$ cat src/rtl/attn_tile_scheduler_pkg.sv
// Shared types and defaults for the FlashAttention tile scheduler and the
// memory controller that consumes its command stream.
package attn_tile_scheduler_pkg;

  localparam int DEF_SEQ_LEN   = 64;
  localparam int DEF_NUM_PES   = 8;
  localparam int DEF_ROW_BYTES = 128;

  localparam int ADDR_W        = 32;
  localparam int CMD_ROW_W_MAX = 16;

  typedef logic [ADDR_W-1:0] ADDR;

  localparam ADDR DEF_Q_BASE = 32'h0000_0000;
  localparam ADDR DEF_K_BASE = 32'h0001_0000;
  localparam ADDR DEF_V_BASE = 32'h0002_0000;
  localparam ADDR DEF_O_BASE = 32'h0003_0000;

  typedef enum logic [1:0] {
    CMD_LOAD_Q  = 2'd0,
    CMD_LOAD_K  = 2'd1,
    CMD_LOAD_V  = 2'd2,
    CMD_STORE_O = 2'd3
  } CMD_TYPE_T;

  // One command as seen by the memory controller; row is sized for the
  // largest supported sequence length.
  typedef struct packed {
    CMD_TYPE_T                  cmd_type;
    ADDR                        addr;
    logic [CMD_ROW_W_MAX-1:0]   row;
  } SCHED_CMD_T;

  typedef enum logic [2:0] {
    ST_IDLE      = 3'd0,
    ST_LOAD_Q    = 3'd1,
    ST_STREAM_KV = 3'd2,
    ST_WAIT_O    = 3'd3,
    ST_DRAIN_O   = 3'd4,
    ST_DONE      = 3'd5
  } sched_state_t;

  // True when v is a positive power of two (row stride can then be a shift).
  function automatic bit is_pow2(input int v);
    return (v > 0) && ((v & (v - 1)) == 0);
  endfunction

endpackage

$ cat src/rtl/attn_tile_scheduler_addr_gen.sv
// Byte address of a matrix row: base of the selected matrix plus
// row * ROW_BYTES, wrapping at 32 bits.
module sched_addr_gen
  import attn_tile_scheduler_pkg::*;
#(
  parameter int  ROW_W     = 6,
  parameter int  ROW_BYTES = DEF_ROW_BYTES,
  parameter ADDR Q_BASE    = DEF_Q_BASE,
  parameter ADDR K_BASE    = DEF_K_BASE,
  parameter ADDR V_BASE    = DEF_V_BASE,
  parameter ADDR O_BASE    = DEF_O_BASE
) (
  input  CMD_TYPE_T        i_type,
  input  logic [ROW_W-1:0] i_row,
  output ADDR              o_addr
);

  ADDR w_base;
  ADDR w_offset;

  // Pick the matrix base for the command type.
  always_comb begin
    w_base = Q_BASE;
    case (i_type)
      CMD_LOAD_Q:  w_base = Q_BASE;
      CMD_LOAD_K:  w_base = K_BASE;
      CMD_LOAD_V:  w_base = V_BASE;
      CMD_STORE_O: w_base = O_BASE;
      default:     w_base = Q_BASE;
    endcase
  end

  generate
    if (is_pow2(ROW_BYTES)) begin : g_shift
      localparam int SH = $clog2(ROW_BYTES);
      assign w_offset = ADDR'(i_row) << SH;
    end else begin : g_mult
      assign w_offset = ADDR'(i_row) * ADDR'(ROW_BYTES);
    end
  endgenerate

  assign o_addr = w_base + w_offset;

endmodule

$ cat src/rtl/attn_tile_scheduler.sv
// FlashAttention pass sequencer: per Q tile issues Q row loads, interleaved
// K/V row loads for the whole sequence, then O row stores, over a registered
// valid/ready command channel.
module attn_tile_scheduler
  import attn_tile_scheduler_pkg::*;
#(
  parameter int  SEQ_LEN   = DEF_SEQ_LEN,
  parameter int  NUM_PES   = DEF_NUM_PES,
  parameter int  ROW_BYTES = DEF_ROW_BYTES,
  parameter ADDR Q_BASE    = DEF_Q_BASE,
  parameter ADDR K_BASE    = DEF_K_BASE,
  parameter ADDR V_BASE    = DEF_V_BASE,
  parameter ADDR O_BASE    = DEF_O_BASE,
  localparam int ROW_W     = (SEQ_LEN > 1) ? $clog2(SEQ_LEN) : 1,
  localparam int NUM_TILES = SEQ_LEN / NUM_PES,
  localparam int TILE_W    = (NUM_TILES > 1) ? $clog2(NUM_TILES) : 1
) (
  input  logic              clk,
  input  logic              rst,
  input  logic              start,
  output logic              cmd_vld,
  input  logic              cmd_rdy,
  output logic [1:0]        cmd_type,
  output logic [31:0]       cmd_addr,
  output logic [ROW_W-1:0]  cmd_row,
  input  logic              o_bank_vld,
  output logic [TILE_W-1:0] tile_idx,
  output logic              busy,
  output logic              done
);

  sched_state_t     r_state;
  logic [ROW_W-1:0] r_cnt;
  logic             r_kv_sel;
  logic [TILE_W-1:0] r_tile;
  logic             r_o_pend;
  logic             r_cmd_vld;
  CMD_TYPE_T        r_cmd_type;
  ADDR              r_cmd_addr;
  logic [ROW_W-1:0] r_cmd_row;
  logic             r_busy;
  logic             r_done;

  sched_state_t     w_nxt_state;
  logic [ROW_W-1:0] w_nxt_cnt;
  logic             w_nxt_kv;
  logic [TILE_W-1:0] w_nxt_tile;
  logic             w_nxt_vld;
  CMD_TYPE_T        w_nxt_type;
  logic [ROW_W-1:0] w_nxt_row;
  ADDR              w_nxt_addr;
  logic             w_nxt_busy;
  logic             w_nxt_done;
  logic             w_clr_pend;
  logic             w_xfer;
  logic             w_in_pass;
  logic [ROW_W-1:0] w_tile_base;
  logic             w_last_pe;
  logic             w_last_row;
  logic             w_last_tile;

  assign w_xfer      = r_cmd_vld && cmd_rdy;
  assign w_in_pass   = (r_state != ST_IDLE) && (r_state != ST_DONE);
  assign w_tile_base = ROW_W'(r_tile) * ROW_W'(NUM_PES);
  assign w_last_pe   = (r_cnt == ROW_W'(NUM_PES - 1));
  assign w_last_row  = (r_cnt == ROW_W'(SEQ_LEN - 1));
  assign w_last_tile = (r_tile == TILE_W'(NUM_TILES - 1));

  // Next command is prepared in the same cycle the current one transfers,
  // so the output register refills without a bubble across phase changes.
  always_comb begin
    w_nxt_state = r_state;
    w_nxt_cnt   = r_cnt;
    w_nxt_kv    = r_kv_sel;
    w_nxt_tile  = r_tile;
    w_nxt_vld   = r_cmd_vld;
    w_nxt_type  = r_cmd_type;
    w_nxt_row   = r_cmd_row;
    w_nxt_busy  = r_busy;
    w_nxt_done  = r_done;
    w_clr_pend  = 1'b0;
    case (r_state)
      ST_IDLE, ST_DONE: begin
        if (start) begin
          w_nxt_state = ST_LOAD_Q;
          w_nxt_cnt   = '0;
          w_nxt_kv    = 1'b0;
          w_nxt_tile  = '0;
          w_nxt_vld   = 1'b1;
          w_nxt_type  = CMD_LOAD_Q;
          w_nxt_row   = '0;
          w_nxt_busy  = 1'b1;
          w_nxt_done  = 1'b0;
        end
      end
      ST_LOAD_Q: begin
        if (w_xfer) begin
          if (w_last_pe) begin
            w_nxt_state = ST_STREAM_KV;
            w_nxt_cnt   = '0;
            w_nxt_kv    = 1'b0;
            w_nxt_type  = CMD_LOAD_K;
            w_nxt_row   = '0;
          end else begin
            w_nxt_cnt = r_cnt + 1'b1;
            w_nxt_row = r_cmd_row + 1'b1;
          end
        end
      end
      ST_STREAM_KV: begin
        if (w_xfer) begin
          if (!r_kv_sel) begin
            w_nxt_kv   = 1'b1;
            w_nxt_type = CMD_LOAD_V;
          end else if (w_last_row) begin
            w_nxt_kv = 1'b0;
            if (r_o_pend) begin
              w_nxt_state = ST_DRAIN_O;
              w_nxt_cnt   = '0;
              w_nxt_type  = CMD_STORE_O;
              w_nxt_row   = w_tile_base;
              w_clr_pend  = 1'b1;
            end else begin
              w_nxt_state = ST_WAIT_O;
              w_nxt_vld   = 1'b0;
            end
          end else begin
            w_nxt_kv   = 1'b0;
            w_nxt_cnt  = r_cnt + 1'b1;
            w_nxt_type = CMD_LOAD_K;
            w_nxt_row  = r_cnt + 1'b1;
          end
        end
      end
      ST_WAIT_O: begin
        if (r_o_pend) begin
          w_nxt_state = ST_DRAIN_O;
          w_nxt_cnt   = '0;
          w_nxt_vld   = 1'b1;
          w_nxt_type  = CMD_STORE_O;
          w_nxt_row   = w_tile_base;
          w_clr_pend  = 1'b1;
        end
      end
      ST_DRAIN_O: begin
        if (w_xfer) begin
          if (w_last_pe) begin
            if (w_last_tile) begin
              w_nxt_state = ST_DONE;
              w_nxt_vld   = 1'b0;
              w_nxt_busy  = 1'b0;
              w_nxt_done  = 1'b1;
            end else begin
              w_nxt_state = ST_LOAD_Q;
              w_nxt_cnt   = '0;
              w_nxt_tile  = r_tile + 1'b1;
              w_nxt_type  = CMD_LOAD_Q;
              w_nxt_row   = r_cmd_row + 1'b1;
            end
          end else begin
            w_nxt_cnt = r_cnt + 1'b1;
            w_nxt_row = r_cmd_row + 1'b1;
          end
        end
      end
      default: begin
        w_nxt_state = ST_IDLE;
        w_nxt_vld   = 1'b0;
        w_nxt_busy  = 1'b0;
        w_nxt_done  = 1'b0;
      end
    endcase
  end

  sched_addr_gen #(
    .ROW_W     (ROW_W),
    .ROW_BYTES (ROW_BYTES),
    .Q_BASE    (Q_BASE),
    .K_BASE    (K_BASE),
    .V_BASE    (V_BASE),
    .O_BASE    (O_BASE)
  ) u_addr_gen (
    .i_type (w_nxt_type),
    .i_row  (w_nxt_row),
    .o_addr (w_nxt_addr)
  );

  // State, counters and the registered command/status outputs.
  always_ff @(posedge clk) begin
    if (rst) begin
      r_state    <= ST_IDLE;
      r_cnt      <= '0;
      r_kv_sel   <= 1'b0;
      r_tile     <= '0;
      r_cmd_vld  <= 1'b0;
      r_cmd_type <= CMD_LOAD_Q;
      r_cmd_addr <= '0;
      r_cmd_row  <= '0;
      r_busy     <= 1'b0;
      r_done     <= 1'b0;
    end else begin
      r_state    <= w_nxt_state;
      r_cnt      <= w_nxt_cnt;
      r_kv_sel   <= w_nxt_kv;
      r_tile     <= w_nxt_tile;
      r_cmd_vld  <= w_nxt_vld;
      r_cmd_type <= w_nxt_type;
      r_cmd_addr <= w_nxt_addr;
      r_cmd_row  <= w_nxt_row;
      r_busy     <= w_nxt_busy;
      r_done     <= w_nxt_done;
    end
  end

  // Sticky "drain bank ready" flag; clearing on DRAIN_O entry wins over a
  // pulse in the same cycle, which is an absorbed duplicate.
  always_ff @(posedge clk) begin
    if (rst) begin
      r_o_pend <= 1'b0;
    end else if (w_clr_pend) begin
      r_o_pend <= 1'b0;
    end else if (o_bank_vld && w_in_pass) begin
      r_o_pend <= 1'b1;
    end
  end

  assign cmd_vld  = r_cmd_vld;
  assign cmd_type = r_cmd_type;
  assign cmd_addr = r_cmd_addr;
  assign cmd_row  = r_cmd_row;
  assign tile_idx = r_tile;
  assign busy     = r_busy;
  assign done     = r_done;

endmodule
$ cat config.mk
export PLATFORM = asap7
export DESIGN_NAME = attn_tile_scheduler
export DESIGN_NICKNAME = d
export VERILOG_FILES = /design/src/rtl/attn_tile_scheduler_pkg.sv /design/src/rtl/attn_tile_scheduler_addr_gen.sv /design/src/rtl/attn_tile_scheduler.sv
export SDC_FILE = /design/constraint.sdc
export NUM_CORES = 1
export LEC_CHECK = 0
export BUFFER_PORTS_ARGS = -buffer_cell BUFx2_ASAP7_75t_R
export CAP_MARGIN = 20
export CORE_ASPECT_RATIO = 1.25
export CORE_UTILIZATION = 35
export CORNER = BC
export DETAILED_ROUTE_END_ITERATION = 12
export SLEW_MARGIN = 10
export SYNTH_ARGS = -nofsm -noshare
export SYNTH_HDL_FRONTEND = slang
export SYNTH_SLANG_ARGS = --single-unit
export TNS_END_PERCENT = 50
$ cat constraint.sdc
# times in ps, capacitances in fF
create_clock -name clk -period 442 [get_ports clk]
set_input_delay 22.1 -clock clk [delete_from_list [all_inputs] [get_ports clk]]
set_output_delay 22.1 -clock clk [all_outputs]
set_load 5 [all_outputs]
## Word level (Yosys, flattened, before mapping)

Cells that the tools add are included.

- Register bits: 57

- Mux-type cells: 77
- Equal/unequal tests: 25
- Bitwise logic cells: 2
- Reduce and logical (&&, ||, !) cells: 18
- Add/sub/neg operators: 4

Operators with widths:

| cell | count |
|---|---|
| one-hot mux 32 bit (4 select lines) | 1 |
| 2-to-1 mux 6 bit | 20 |
| one-hot mux 6 bit (5 select lines) | 2 |
| 2-to-1 mux 3 bit | 15 |
| adder 32 x 13 -> 32 bit | 1 |
| inequality test 2 bit (second input constant) | 12 |
| 2-to-1 mux 1 bit | 21 |
| 2-to-1 mux 2 bit | 10 |
| one-hot mux 3 bit (5 select lines) | 1 |
| AND reduction 5 bit | 3 |
| adder 6 x 1 -> 6 bit (second input constant) | 2 |
| one-hot mux 2 bit (5 select lines) | 1 |
| AND reduction 10 bit | 1 |
| equality test 3 bit (second input constant) | 3 |
| one-hot mux 1 bit (3 select lines) | 3 |
| AND reduction 9 bit | 1 |
| AND reduction 7 bit | 1 |
| equality test 3 x 2 -> 1 bit (second input constant) | 2 |
| equality test 6 x 3 -> 1 bit (second input constant) | 1 |
| equality test 6 bit (second input constant) | 1 |
| inequality test 3 bit (second input constant) | 2 |
| one-hot mux 3 bit (2 select lines) | 1 |
| nonzero test 3 bit | 2 |
| one-hot mux 1 bit (5 select lines) | 1 |
| 13 further kinds | 18 |

## Logic depth before layout (Yosys ltp)

- Depth after elaboration: 8
- Mapped depth: 9
- Gate-level depth less buffers: 6

## Cells and area by module

A second synthesis with hierarchy kept.

- Cells, all modules: 405
- Area, all modules: 47.662 um^2

Modules (own cells, without submodules):

| module | area an instance (um^2) | instances | seq. area each (um^2) | cells an instance |
|---|---|---|---|---|
| attn_tile_scheduler | 45.285 | 1 | 16.621 | 372 |
| sched_addr_gen | 2.377 | 1 | 0.000 | 33 |

## Worst setup path before layout

No wires, ideal clock.

- Path type: register to register
- From: register r_cnt[2]
- To: register r_cmd_row[4] (netlist: cmd_row[4])
- Clock period less this slack: 213.9 ps
- Data arrival time: 198.7 ps
- Cell stages (with the launch flop): 7
- Path buffers: 0
- Slack: 228.1 ps
- Cells stage by stage: DFFHQNx1 -> OR5x1 -> OR2x2 -> OR4x1 -> NAND2x1 -> AO221x1 -> OA211x2

- Word-level cells in the longest chain between the ends: 5
- Elaborated cells on any way between the ends: 11
- Classes of those cells: add/sub (1); eq/ne (2); mux (8)

RTL lines:

| item | RTL line | RTL |
|---|---|---|
| start, declared | attn_tile_scheduler.sv:33 | `logic [ROW_W-1:0] r_cnt;` |
| start signal, assigned | attn_tile_scheduler.sv:203 | `r_cnt <= w_nxt_cnt;` |
| adder 6 x 1 -> 6 bit / equality test 6 bit (equally long branches) | attn_tile_scheduler.sv:131, attn_tile_scheduler.sv:66 |  |
| 2-to-1 mux 6 bit | attn_tile_scheduler.sv:115 | `end else if (w_last_row) begin` |
| 2-to-1 mux 6 bit | attn_tile_scheduler.sv:112 | `if (!r_kv_sel) begin` |
| 2-to-1 mux 6 bit | attn_tile_scheduler.sv:111 | `if (w_xfer) begin` |
| one-hot mux 6 bit (5 select lines) * | attn_tile_scheduler.sv:82 | `case (r_state)` |
| end signal, assigned | attn_tile_scheduler.sv:209 | `r_cmd_row <= w_nxt_row;` |
| end, declared | attn_tile_scheduler.sv:40 | `logic [ROW_W-1:0] r_cmd_row;` |

Every way passes the cells marked *; elsewhere a longest branch is shown, timed or not.
A chain may end at the register's enable or synchronous reset.

## Worst setup path after layout

- From: register r_state[2]
- To: register r_state[2]

- Word-level cells in the longest chain between the ends: 4
- Elaborated cells on any way between the ends: 18
- Classes of those cells: eq/ne (14); mux (1); reduce/logical (3)

RTL lines:

| item | RTL line | RTL |
|---|---|---|
| start, declared | attn_tile_scheduler.sv:32 | `sched_state_t r_state;` |
| start signal, assigned | attn_tile_scheduler.sv:202 | `r_state <= w_nxt_state;` |
| equality test 3 bit / logical NOT 3 bit (equally long branches) | attn_tile_scheduler.sv:82 |  |
| OR reduction 2 bit | attn_tile_scheduler.sv:82 |  |
| inequality test 2 bit (no line) | -- |  |
| AND reduction 9 bit (no line) | -- |  |

Parallel ways exist; a longest one is shown, timed or not.

==> flow_summary.ini <==
[global_route]
grt_pass1_vias = 2600
grt_usage = 0.0682
gr-total-overflow = 0
grt_pass1_wl_um = 1290
grt_max_degree = 22

[logic_synthesis]
syn_area_sq_um = 36.2
synth_seq_cells = 27
yosys.area.top_type = DFFHQNx1
yosysSeqAreaShare = 0.218
ys_dominant_reg_cell = DFFHQNx1
syn_inst = 319
async_reset_ff_frac = 0
synth.distinct_cells = 41
syn_area_per_cell_sq_um = 0.113
synth_warnings = 1
synthTopCellsByArea = DFFHQNx1 (22%), BUFx2 (8.9%), OR3x1 (5.6%)
synth_top_area_frac = 0.218

[drt]
drc = 0
final_antenna_net_count = 0
vias = 2868
viasPerCell = 7.12
wirelength_um = 833
drt_iter0_drc = 93
drt-pass1-iter-count = 4
avgRoutedWirePerCell_um = 2.07

[setup_path]
cp-start-kind = register
r2r_cells = 6
reg2reg_slack_ps = 156
critPathKind = reg -> reg
required_ps = 474
end_kind = register
worstPathCellList = INVx2, OR3x1, AO32x1, AND3x1, OA211x2, AOI211x1
cpPeakStageDelay_ps = 90
timing.rr.start = r_state[2]$_SDFFE_PP0P_
rr_endpoint = r_state[2]$_SDFFE_PP0P_
crit_fanout = 21
arrival_ps = 318
crit_slowest_cell = DFFHQNx1

[sta]
fin_crit_ps = 286
skew_ps = 2.35
fmax_mhz = 3500
setup-tns-final_ps = 0
timing.final.crit_share = 0.647
worst_pin_slew_ps = 122
max_slew_margin = 0.618
rsz0062_at_grt = no
setup_viol = 0
final_max_slew_viol_count = 0
hold_violations = 0

[floorplanning]
fp.coreArea_sq_um = 99.8
top_level_ports = 51
die_width_um = 11.1
die_y_um = 13.4
die_area_sq_um = 148
rows = 41
initial_core_util = 0.362

[placement]
io_buffers = 26
gp_congestion = 0.561
hpwl_um = 650

[power_and_ir_drop]
power.density_mw_per_mm2 = 14200
ir_worst_vdd_uv = 2470
p_leak_nw = 23.0

[final_layout]
nFillCells = 513
fin_nets = 327
area_delta_synth_final_pct = 4.99
final_util = 0.381
n_antenna_cell = 0
drive_gt1_frac = 0.277

[cts]
cts_setup_buffers = 0
cts.repair.resized = 0
clock_latency_ps = 42
cts_tree = done
cts_buffers = 3
cts.clk_slew.worst_paths_ps = 23
htree_levels = 1
cts_buffer_depth = 2
cts-root-buf = BUFx4
cts_sinks = 27
cts_hold_buf = 0

[min_path]
hp-start = o_bank_vld
worstHoldEndpoint = r_o_pend$_SDFFE_PP0P_
hold_path_depth = 3
hold_path.class = in -> reg

[job]
drv_cap = 0

[status]
outcome = complete, no violations
## critical path, delay by kind of cell, from the launching register on
family          cells  cell delay [ps]
compound gates      3               83
buf+inv             1               31
flops               1               90
simple gates        2               67
## placed cells by master (no fill, tap or decap), types with 2 or more instances in the layout
cell type,instances
OA22x2,2
NAND3x1,2
NOR2x1,12
AO221x1,3
OAI22x1,3
INVx1,27
NAND2x1,19
OR2x2,2
INVx2,3
OR3x1,23
AND2x2,11
OR4x1,4
OA33x2,2
AOI21x1,13
TIELOx1,24
AND3x1,22
DFFHQNx1,27
OA21x2,12
AOI211x1,8
AO32x1,3
OAI21x1,7
AO211x2,2
OA211x2,11
OR5x1,2
XNOR2x2,7
AO21x1,21
AND5x1,4
BUFx4,3
AND4x1,5
BUFx2,26
NOR3x1,2
## Yosys cell counts (3+ instances only)
master / count
OAI21x1: 7
DFFHQNx1: 27
AND2x2: 11
NAND2x1: 19
INVx2: 3
OR4x1: 4
XNOR2x2: 7
NOR2x1: 12
AND4x1: 5
AO221x1: 3
OAI22x1: 3
OR3x1: 23
AOI21x1: 13
INVx1: 27
OA211x2: 11
OA21x2: 12
BUFx6f: 3
AO21x1: 21
AND3x1: 22
AO32x1: 3
BUFx2: 44
AOI211x1: 8
AND5x1: 4
BUFx3: 3
## power by group
group	internal (W)	switching [W]	total [W]	leakage [nW]
combinational	0.000129	0.000189	0.000319	18.1
clock	0.0000318	0.0000309	0.0000627	0.457
sequential	0.000116	0.0000408	0.000157	4.43
total	0.000277	0.000261	0.000538	23.0
## cell type report
| type | count | area (sq um) | share of cell area |
|---|---|---|---|
| Multi-Input combinational cell | 210 | 22.9 | 0.602 |
| Sequential cell | 27 | 7.87 | 0.207 |
| Tap cell | 82 | 2.39 | 0.0629 |
| Timing Repair Buffer | 26 | 1.90 | 0.0499 |
| Inverter | 30 | 1.36 | 0.0357 |
| Tie cell | 24 | 1.05 | 0.0276 |
| Clock buffer | 4 | 0.539 | 0.0142 |
## layer usage
metal  routed length (um)  GRT usage  vias up
M7                      0          0        -
M6                      0          0        0
M5                     41     0.0271        0
M4                     58    0.00897       47
M3                    450      0.155      195
M2                    282      0.136     1545
M1                      -          -     1081
## sequential cells by signal (all words and copies together), names as in the netlist
register and count:
r_cnt 6, cmd_row 5, cmd_addr 3, r_state 3, tile_idx 3, cmd_type 2, busy 1, cmd_vld 1
done 1, r_kv_sel 1, r_o_pend 1
## worst max path at each step
stage,start,endpoint,slack [ps],cells past startpoint
floorplan,r_cnt[2]$_SDFFE_PP0P_,cmd_row[4]$_SDFFE_PP0P_,228,6
global placement,r_state[2]$_SDFFE_PP0P_,r_cnt[1]$_SDFFE_PP0P_,171,6
detailed placement,r_state[2]$_SDFFE_PP0P_,r_cnt[1]$_SDFFE_PP0P_,167,6
CTS,r_state[2]$_SDFFE_PP0P_,r_state[2]$_SDFFE_PP0P_,163,6
global route,r_state[2]$_SDFFE_PP0P_,r_state[2]$_SDFFE_PP0P_,153,6
finish,r_state[2]$_SDFFE_PP0P_,r_state[2]$_SDFFE_PP0P_,156,6
## per-stage QoR
step | worst slack, ps | total power [W] | hold slack, ps | std cells | cell area [sq um]
detailed placement | 167 | 0.000476 | 47.0 | 399 | 37.5
global placement | 171 | 0.000476 | 46.0 | 399 | 37.5
global route | 153 | 0.000557 | 1.70 | 403 | 38.0
CTS | 163 | 0.000537 | 1.57 | 403 | 38.0
finish | 156 | 0.000538 | 1.77 | 403 | 38.0
floorplan | 228 | 0.000460 | 29.8 | 342 | 37.2
## cell families (layout without fill, tap and decap cells)
group,Yosys count,count (layout),share of synthesized area
AOI/OAI and AO/OA,89,89,0.296
xor gates and xnor gates,8,8,0.0355
buffers and inverters,81,60,0.149
DFF,27,27,0.218
other,1,24,0.00121
and+or+nand+nor,113,113,0.301
Note: power is estimated with default switching activity, not from simulation.
